**src/rtl/ps2_host_tx_if.sv**
```systemverilog
// CPU-side command port of the PS/2 host transmitter: byte + strobe in,
// busy/done/error status out.
interface ps2_host_tx_if;
    logic [7:0] tx_data;
    logic       tx_start;
    logic       busy;
    logic       done;
    logic       error;

    modport master (
        output tx_data,
        output tx_start,
        input  busy,
        input  done,
        input  error
    );

    modport slave (
        input  tx_data,
        input  tx_start,
        output busy,
        output done,
        output error
    );
endinterface

```
**src/rtl/ps2_host_tx.sv**
```systemverilog
// Host-to-device PS/2 transmitter: inhibit, request-to-send, 11-bit frame, ACK.
// Optional macro PS2_TX_ACK_CHECK_EN: a NACK (ACK sample of 1) also raises error.
module ps2_host_tx #(
    parameter int unsigned INHIBIT_CYC = 5000,
    parameter int unsigned TIMEOUT_CYC = 1000000
) (
    input  logic          clk,
    input  logic          rst_n,
    ps2_host_tx_if.slave  host,
    input  logic          ps2_clk_in,
    input  logic          ps2_data_in,
    output logic          ps2_clk_oe,
    output logic          ps2_data_oe
);

    localparam int unsigned CMAX = (INHIBIT_CYC > TIMEOUT_CYC) ? INHIBIT_CYC : TIMEOUT_CYC;
    localparam int unsigned CW   = $clog2(CMAX + 1);
    localparam logic [CW-1:0] INH_LAST = CW'(INHIBIT_CYC - 1);
    localparam logic [CW-1:0] TMO_LAST = CW'(TIMEOUT_CYC - 1);

    typedef enum logic [2:0] {
        S_IDLE,
        S_INHIBIT,
        S_REQ,
        S_SHIFT,
        S_ACK,
        S_WAIT_IDLE,
        S_DONE
    } state_t;

    state_t        state_q, state_d;
    logic [9:0]    sr_q, sr_d;
    logic [3:0]    bit_q, bit_d;
    logic [CW-1:0] cnt_q, cnt_d;
    logic          err_q, err_d;

    logic clk_s1_q, clk_s2_q, clk_s3_q;
    logic dat_s1_q, dat_s2_q;
    logic clk_fall;

    logic clk_oe, data_oe, busy, done, watch;

    // Synchronizers idle high so reset never fakes a clock falling edge.
    always_ff @(posedge clk or negedge rst_n) begin
        if (!rst_n) begin
            clk_s1_q <= 1'b1;
            clk_s2_q <= 1'b1;
            clk_s3_q <= 1'b1;
            dat_s1_q <= 1'b1;
            dat_s2_q <= 1'b1;
        end else begin
            clk_s1_q <= ps2_clk_in;
            clk_s2_q <= clk_s1_q;
            clk_s3_q <= clk_s2_q;
            dat_s1_q <= ps2_data_in;
            dat_s2_q <= dat_s1_q;
        end
    end

    assign clk_fall = clk_s3_q & ~clk_s2_q;

    always_ff @(posedge clk or negedge rst_n) begin
        if (!rst_n) begin
            state_q <= S_IDLE;
            sr_q    <= '0;
            bit_q   <= '0;
            cnt_q   <= '0;
            err_q   <= 1'b0;
        end else begin
            state_q <= state_d;
            sr_q    <= sr_d;
            bit_q   <= bit_d;
            cnt_q   <= cnt_d;
            err_q   <= err_d;
        end
    end

    always_comb begin
        state_d = state_q;
        sr_d    = sr_q;
        bit_d   = bit_q;
        cnt_d   = cnt_q;
        err_d   = err_q;
        clk_oe  = 1'b0;
        data_oe = 1'b0;
        busy    = 1'b0;
        done    = 1'b0;
        watch   = 1'b0;

        case (state_q)
            S_IDLE: begin
                if (host.tx_start) begin
                    sr_d    = {1'b1, ~^host.tx_data, host.tx_data};
                    bit_d   = '0;
                    cnt_d   = '0;
                    err_d   = 1'b0;
                    state_d = S_INHIBIT;
                end
            end
            S_INHIBIT: begin
                busy   = 1'b1;
                clk_oe = 1'b1;
                if (cnt_q == INH_LAST) begin
                    data_oe = 1'b1;
                    cnt_d   = '0;
                    state_d = S_REQ;
                end else begin
                    cnt_d = cnt_q + 1'b1;
                end
            end
            S_REQ: begin
                busy    = 1'b1;
                data_oe = 1'b1;
                watch   = 1'b1;
                if (clk_fall) begin
                    state_d = S_SHIFT;
                end
            end
            S_SHIFT: begin
                busy    = 1'b1;
                data_oe = ~sr_q[0];
                watch   = 1'b1;
                if (clk_fall) begin
                    sr_d  = {1'b0, sr_q[9:1]};
                    bit_d = bit_q + 4'd1;
                    // bit_q reaching 9 means the stop bit is now on the line
                    if (bit_q == 4'd8) begin
                        state_d = S_ACK;
                    end
                end
            end
            S_ACK: begin
                busy  = 1'b1;
                watch = 1'b1;
                if (clk_fall) begin
`ifdef PS2_TX_ACK_CHECK_EN
                    err_d = err_q | dat_s2_q;
`else
                    err_d = err_q;
`endif
                    state_d = S_WAIT_IDLE;
                end
            end
            S_WAIT_IDLE: begin
                busy  = 1'b1;
                watch = 1'b1;
                if (clk_s2_q && dat_s2_q) begin
                    state_d = S_DONE;
                end
            end
            S_DONE: begin
                done    = 1'b1;
                state_d = S_IDLE;
            end
            default: begin
                state_d = S_IDLE;
            end
        endcase

        // Shared watchdog: restarts on every device clock fall, aborts the
        // transfer if the device stalls too long in any device-paced state.
        if (watch) begin
            if (clk_fall) begin
                cnt_d = '0;
            end else if (cnt_q == TMO_LAST) begin
                err_d   = 1'b1;
                state_d = S_DONE;
            end else begin
                cnt_d = cnt_q + 1'b1;
            end
        end
    end

    assign ps2_clk_oe  = clk_oe;
    assign ps2_data_oe = data_oe;
    assign host.busy   = busy;
    assign host.done   = done;
    assign host.error  = err_q;

endmodule
```
**src/flat_wrapper.sv**
```systemverilog
// flat-port wrapper written by rule: the top's interface ports become plain ports
module ps2_host_tx_flat 
#(
    parameter int unsigned INHIBIT_CYC = 5000,
    parameter int unsigned TIMEOUT_CYC = 1000000
)
  (clk, rst_n, ps2_clk_in, ps2_data_in, ps2_clk_oe, ps2_data_oe, host_tx_data, host_tx_start, host_busy, host_done, host_error);
  ps2_host_tx_if host_i ();
  input  logic clk;
  input  logic rst_n;
  input  logic ps2_clk_in;
  input  logic ps2_data_in;
  output logic ps2_clk_oe;
  output logic ps2_data_oe;
  input wire logic [$bits(host_i.tx_data)-1:0] host_tx_data;
  input wire logic [$bits(host_i.tx_start)-1:0] host_tx_start;
  output wire logic [$bits(host_i.busy)-1:0] host_busy;
  output wire logic [$bits(host_i.done)-1:0] host_done;
  output wire logic [$bits(host_i.error)-1:0] host_error;
  assign host_i.tx_data = host_tx_data;
  assign host_i.tx_start = host_tx_start;
  assign host_busy = host_i.busy;
  assign host_done = host_i.done;
  assign host_error = host_i.error;
  ps2_host_tx #(.INHIBIT_CYC(INHIBIT_CYC), .TIMEOUT_CYC(TIMEOUT_CYC)) u_core (.clk(clk), .rst_n(rst_n), .host(host_i), .ps2_clk_in(ps2_clk_in), .ps2_data_in(ps2_data_in), .ps2_clk_oe(ps2_clk_oe), .ps2_data_oe(ps2_data_oe));
endmodule
```
**config.mk**
```make
export PLATFORM = ihp-sg13g2
export DESIGN_NAME = ps2_host_tx_flat
export DESIGN_NICKNAME = d
export VERILOG_FILES = /design/src/rtl/ps2_host_tx_if.sv /design/src/rtl/ps2_host_tx.sv /design/src/flat_wrapper.sv
export SDC_FILE = /design/constraint.sdc
export NUM_CORES = 1
export LEC_CHECK = 0
export BUFFER_PORTS_ARGS = -buffer_cell sg13g2_buf_2
export CAP_MARGIN = 30
export CORE_UTILIZATION = 40
export DETAILED_ROUTE_END_ITERATION = 6
export GPL_TIMING_DRIVEN = 0
export PLACE_DENSITY = 0.63
export SLEW_MARGIN = 25
export SYNTH_ARGS = -nofsm -noshare
export SYNTH_HDL_FRONTEND = slang
export SYNTH_SLANG_ARGS = --single-unit
```
**constraint.sdc**
```tcl
create_clock -name clk -period 2.2 [get_ports clk]
set_input_delay 0.44 -clock clk [delete_from_list [all_inputs] [get_ports clk]]
set_output_delay 0.44 -clock clk [all_outputs]
set_load 0.03 [all_outputs]
```
==> results of run 1 <==
per-stage QoR:
stage               area [sq um]  total power [uW]
global route                5120              1470
detailed placement          4960              1090
finish                      5120              1430
floorplan                   4650              1070
CTS                         5120              1440
global placement            4810              1090
critical path, cell delays in order (launching register included):
cell and delay [ns]:
dfrbpq_1 0.17, buf_2 0.08, buf_1 0.14, nor3_1 0.30
inv_1 0.08, o21ai_1 0.09, buf_2 0.12, buf_1 0.22
buf_2 0.15, buf_1 0.20, a21oi_1 0.07, o21ai_1 0.12
cells in the mapped netlist:
cell type and count:
nor2_1 18, nand2b_1 13, o21ai_1 16, nor2b_1 5, nand2_1 23, nor3_1 7
buf_1 11, nor3_2 1, a21o_1 5, mux2_1 21, xnor2_1 12, nor4_1 9
buf_2 5, or4_1 4, nand4_1 16, a21oi_1 15, nand3_1 21, and2_1 3
dfrbpq_1 43, xor2_1 2, nand3b_1 5, a22oi_1 5, a221oi_1 7, inv_1 12
and4_1 3, and3_1 5, or2_2 1
cell families (layout without fill, tap and decap cells):
family / Yosys count / in the layout / share of synthesized area (%)
AOI/OAI and AO/OA: 48 / 48 / 10.8
xor gates and xnor gates: 14 / 14 / 4.37
buffers and inverters: 28 / 80 / 4.10
DFF: 43 / 43 / 45.3
muxes: 21 / 21 / 8.19
and+or+nand+nor: 134 / 134 / 27.3
worst max path at each step:
stage	startpoint	end	depth (start not counted)	slack, ns
5_1_grt	u_core.state_q[2]$_DFF_PN0_	u_core.cnt_q[6]$_DFF_PN0_	11	0.17
6_report	u_core.state_q[2]$_DFF_PN0_	u_core.cnt_q[6]$_DFF_PN0_	11	0.31
4_1_cts	u_core.cnt_q[14]$_DFF_PN0_	ps2_data_oe	7	0.31
3_5_place_dp	u_core.state_q[2]$_DFF_PN0_	u_core.cnt_q[6]$_DFF_PN0_	11	0.39
3_3_place_gp	u_core.cnt_q[0]$_DFF_PN0_	ps2_data_oe	6	0.62
2_1_floorplan	u_core.cnt_q[16]$_DFF_PN0_	ps2_data_oe	5	0.77
area by class of cell:
class / instances / share of cell area, %
Clock inverter: 5 / 0.532
Clock buffer: 9 / 2.55
Buffer: 16 / 2.45
Sequential cell: 43 / 41.2
Timing Repair Buffer: 38 / 5.99
Multi-Input combinational cell: 217 / 46.0
Inverter: 12 / 1.28
power groups by stage:
stage | Sequential (uW) | Combinational [uW] | Clock (uW)
after detailed placement | 1040 | 48.1 | 0
after global placement | 1040 | 44.9 | 0
after floorplan | 1040 | 22.8 | 0
final | 1030 | 48.0 | 349
after CTS | 1030 | 48.8 | 359
after global routing | 1030 | 53.5 | 393
layer usage:
metal,track usage [%],vias up
Metal5,0,-
Metal4,0,2
Metal1,-,1175
Metal2,16.2,1069
Metal3,10.0,34
state kept, by name (all words and copies together), names as in the netlist:
register / flops
u_core.cnt_q: 20
u_core.state_q: 3
u_core.sr_q: 10
u_core.host.error: 1
u_core.clk_s3_q: 1
u_core.clk_s1_q: 1
u_core.bit_q: 4
u_core.dat_s2_q: 1
u_core.clk_s2_q: 1
u_core.dat_s1_q: 1
cell usage in the layout, fill, tap and decap left out, drive strengths merged, types with 7 or more instances in the layout:
master / netlist / layout
buf: 16 / 63
dfrbpq: 43 / 43
nand2: 23 / 23
nand3: 21 / 21
mux2: 21 / 21
nor2: 18 / 18
inv: 12 / 17
nand4: 16 / 16
o21ai: 16 / 16
a21oi: 15 / 15
nand2b: 13 / 13
xnor2: 12 / 12
nor4: 9 / 9
nor3: 8 / 8
a221oi: 7 / 7
==> impl_metrics.csv, run 1 <==
group,metric,value,unit
status,status,"finished, final reports clean",
grt,grt_first_pass_wirelength,14500,um
clocking,cts_buffers,9,
layout,antenna_cells,0,
critical_path,startpoint_type,"flip-flop",
detailed_routing,drtAntennaViolNets,0,
critical_path,cp.required,2.30,ns
floorplanning,num_rows,28,
sta,setup-violations-final,0,
critical_path,cp-end-kind,"flip-flop",
sta,fin_crit_sh,85.9,%
layout,fin_util,45.0,%
critical_path,timing.rr.start,"u_core.state_q[2]$_DFF_PN0_",
power,swShare,15.3,%
power,p_int,1210,uW
grt,grt_pass1_vias,2356,
floorplanning,nWellTaps,0,
critical_path,cp.arrival,1.99,ns
synth,yosys.area.top_type,"dfrbpq_1",
power,clkPwrFrac,24.5,%
clocking,cts_root_buffer,"buf_4",
floorplanning,coreArea,11400,sq um
hold_path,hold_end,"u_core.clk_s2_q$_DFF_PN1_",
critical_path,crit_type,"reg2reg",
floorplanning,die_w,143,um
synth,ys_seq_elements,43,
sta,tightest_slew,0.403,ns
place,hpwl,6590,um
sta,maxSlewViolCount,0,
place,place_ws,0.391,ns
clocking,cts-hold-fix-buffers,0,
critical_path,reg2reg_depth,11,
grt,grt_antenna_before_repair,0,
synth,synth_area_leaders,"dfrbpq_1, mux2_1, nand3_1, nand4_1, xnor2_1",
place,place_congestion,0.455,
critical_path,reg2reg_slack,0.31,ns
sta,slew_headroom,83.9,%
detailed_routing,viasPerCell,6.71,
grt,grt-ovfl-total,0,
flow_run,drv_cap,0,
hold_path,hold_class,"reg2reg",
clocking,clkSinkCount,43,
clocking,clkSlewWorstSetupHoldPaths,0.05,ns
clocking,htreeDepth,3,
synth,synth.distinct_cells,27,
detailed_routing,wl_metal4,230,um
synth,avgSynthCellArea,16.2,sq um
sta,fin_tns_setup,0,ns
synth,yosysTopAreaCellShare,45.3,%
hold_path,hp-start,"u_core.clk_s1_q$_DFF_PN1_",
floorplanning,die-area,20400,sq um
sta,drv_fanout,0,
layout,fin_cells,340,
synth,ys_seq_area_share,45.3,%
grt,grt_max_degree,9,
sta,whs,0.197,ns
power,pwr-share-seq,72.1,%
clocking,clock_latency,0.24,ns
synth,synth_nets,301,
grt,track_usage,6.37,%
detailed_routing,drtPass1Iterations,4,
detailed_routing,drc,0,
detailed_routing,wire_per_inst,26.3,um
clocking,cts_tree,"built",
detailed_routing,metal3_wirelength,4010,um
sta,hold_violations,0,
layout,fillers,698,
power,pwr-share-comb,3.4,%
power,p_per_area,279,nW/um^2
clocking,clock_path_buffers,2,
clocking,cts_resized,0,
sta,worst_slack,0.309,ns
layout,fin_nets,350,
sta,finalCriticalPeriod,1.89,ns
hold_path,min_path_cells,0,
power,ir_worst_vdd,0.00338,V
place,numPlacedInstances,326,
clocking,postCtsSetupBuffers,0,
synth,yosysWarningCount,1,
sta,fmax,0.529,GHz
layout,register_area,2110,sq um
layout,drive_gt1_share,9.71,%
detailed_routing,dr_total_vias,2280,
synth,synthCells,288,
synth,synth_area,4650,sq um
floorplanning,ios,18,
sta,skew,0.00568,ns
floorplanning,start_util,40.9,%
layout,multi_input_area,2360,sq um
detailed_routing,top_layer_used,"Metal5",
power,p_leak,0.410,uW
detailed_routing,drt-total-wl,8940,um
detailed_routing,drt-metal2-wl,4670,um
critical_path,cp_max_fo,8,
critical_path,r2r-end,"u_core.cnt_q[6]$_DFF_PN0_",
place,port_buffers,17,
power,p_sw,218,uW
detailed_routing,drt_iter0_markers,110,
sta,rsz0062_at_grt,"no",
floorplanning,die_h,143,um
layout,syn2layout_area_growth,9.98,%
Power figures use the tool's default switching activity.
==> inputs of run 2 (changes only) <==
==> constraint.sdc (replaced) <==
create_clock -name clk -period 2 [get_ports clk]
set_input_delay 0.4 -clock clk [delete_from_list [all_inputs] [get_ports clk]]
set_output_delay 0.4 -clock clk [all_outputs]
set_load 0.03 [all_outputs]
==> run 2 against run 1 <==
Worst setup slack got worse by 0.15 ns. Wire length barely moved. Cell area grew 0.14%. Sequential power rose by 9.7%. Clock skew about the same. Combinational power rose by 10%. Sequential share of layout area is 0.058 points lower. Die area stayed put. Count of clock-buffer cells in the layout unchanged. Via count increased by 0.35%. Power is 10% higher. Cell count is the same. Highest routed layer is now Metal4.
==> impl_metrics.csv, run 2 (synthesis gave the netlist of run 1 again) <==
group,metric,value,unit
sta,finalCriticalPeriod,1.84,ns
floorplanning,die_h,143,um
critical_path,cp.required,1.60,ns
sta,drv_fanout,0,
floorplanning,die-area,20400,sq um
clocking,cts_resized,0,
layout,reg.largest.list,"u_core.cnt_q x20, u_core.sr_q x10, u_core.bit_q x4",
floorplanning,num_rows,28,
layout,antenna_cells,0,
sta,rsz0062_at_grt,"no",
clocking,postCtsSetupBuffers,0,
place,place_congestion,0.455,
critical_path,timing.rr.start,"u_core.state_q[2]$_DFF_PN0_",
sta,fin_crit_sh,91.8,%
place,numPlacedInstances,326,
grt,grt_max_degree,9,
clocking,cts-hold-fix-buffers,0,
detailed_routing,drc,0,
layout,syn2layout_area_growth,10.1,%
detailed_routing,metal3_wirelength,4040,um
power,p_per_area,306,nW/um^2
hold_path,hold_class,"reg2reg",
critical_path,reg2reg_depth,11,
layout,fillers,697,
power,p_leak,0.410,uW
grt,grt_first_pass_wirelength,14500,um
detailed_routing,drt-metal2-wl,4700,um
floorplanning,nWellTaps,0,
grt,grt-ovfl-total,0,
layout,register_area,2110,sq um
clocking,htreeDepth,3,
detailed_routing,viasPerCell,6.73,
critical_path,crit_chain,"buf_2 > buf_1 > or4_1 > nor3_1 > nand4_1 > a21oi_1 > buf_2",
clocking,cts_buffers,9,
detailed_routing,drt_iter0_markers,110,
layout,drive_gt1_share,10.0,%
layout,largest_register,"u_core.cnt_q",
grt,grt_pass1_vias,2356,
layout,layout_commonest_cell,"dfrbpq_1",
detailed_routing,drtAntennaViolNets,0,
layout,multi_input_area,2360,sq um
critical_path,reg2reg_slack,0.25,ns
floorplanning,coreArea,11400,sq um
power,p_total,1570,uW
detailed_routing,dr_total_vias,2288,
critical_path,cp-end-kind,"primary output",
power,ir_worst_vdd,0.00372,V
critical_path,critPathSlowestCell,"or4_1",
hold_path,min_path_cells,0,
sta,fmax,0.544,GHz
grt,grt_antenna_before_repair,0,
sta,fin_tns_setup,0,ns
critical_path,cp_max_fo,8,
critical_path,crit_buf_inv,3,
layout,final_cell_mix,"dfrbpq_1, buf_1, nand2_1, buf_2",
sta,hold_violations,0,
critical_path,startpoint_type,"flip-flop",
status,status,"finished, final reports clean",
floorplanning,start_util,40.9,%
place,port_buffers,17,
grt,track_usage,6.37,%
clocking,clkSlewWorstSetupHoldPaths,0.05,ns
clocking,clock_path_buffers,2,
critical_path,crit_type,"reg2out",
sta,setup-violations-final,0,
clocking,clkSinkCount,43,
clocking,cts_tree,"built",
floorplanning,die_w,143,um
hold_path,hold_end,"u_core.clk_s2_q$_DFF_PN1_",
floorplanning,ios,18,
sta,whs,0.197,ns
layout,fin_nets,350,
place,hpwl,6590,um
clocking,cts_root_buffer,"buf_4",
critical_path,cp_top_family,"simple AND/OR/NAND/NOR gates",
sta,slew_headroom,83.5,%
sta,skew,0.00592,ns
hold_path,hp-start,"u_core.clk_s1_q$_DFF_PN1_",
flow_run,drv_cap,0,
layout,fin_cells,340,
critical_path,cp.arrival,1.44,ns
layout,fin_util,45.0,%
detailed_routing,drt-total-wl,8930,um
critical_path,crit_path_frequent_cell,"buf_2",
clocking,clock_latency,0.24,ns
detailed_routing,wl_metal4,197,um
detailed_routing,top_layer_used,"Metal4",
critical_path,r2r-end,"u_core.cnt_q[6]$_DFF_PN0_",
detailed_routing,drtPass1Iterations,4,
detailed_routing,wire_per_inst,26.3,um
critical_path,cp_slowest_stage_delay,0.23,ns
sta,maxSlewViolCount,0,
layout,largest_register_ff_count,20,
sta,tightest_slew,0.414,ns
## run 2: cell count changes in the layout (fill, tap and decap cells not counted)
cell	change
nor3_1	-1
nor3_2	+1
## run 2: routing by layer
layer	track usage, %	vias to the layer above
Metal2	16.2	1081
Metal1	-	1176
Metal5	0	-
Metal3	10.0	31
Metal4	0	0
## run 2: area by class of cell
type / count / area share, %
Sequential cell: 43 / 41.1
Buffer: 16 / 2.44
Multi-Input combinational cell: 217 / 46.1
Clock inverter: 5 / 0.531
Inverter: 12 / 1.27
Clock buffer: 9 / 2.55
Timing Repair Buffer: 38 / 5.98
## run 2: through the flow
step                      cell area, sq um  worst slack (ns)
after CTS                             5120             0.150
final                                 5120             0.163
after global placement                4810             0.456
after global routing                  5120            0.0327
after detailed placement              4960             0.191
after floorplan                       4650             0.607
## run 2: report_power, final
group / total [uW] / internal [uW] / switching, uW
Sequential: 1130 / 1130 / 1.06
Combinational: 52.9 / 24.6 / 28.2
Clock: 384 / 173 / 211
## run 2: worst max path at each step
stage / end / slack, ns / cells after the start / startpoint
after floorplan: ps2_data_oe / 0.61 / 5 / u_core.cnt_q[16]$_DFF_PN0_
after global placement: ps2_data_oe / 0.46 / 6 / u_core.cnt_q[0]$_DFF_PN0_
after detailed placement: u_core.cnt_q[6]$_DFF_PN0_ / 0.19 / 11 / u_core.state_q[2]$_DFF_PN0_
after CTS: u_core.cnt_q[6]$_DFF_PN0_ / 0.15 / 11 / u_core.state_q[2]$_DFF_PN0_
after global routing: ps2_data_oe / 0.03 / 7 / u_core.cnt_q[16]$_DFF_PN0_
final: ps2_data_oe / 0.16 / 7 / u_core.cnt_q[14]$_DFF_PN0_
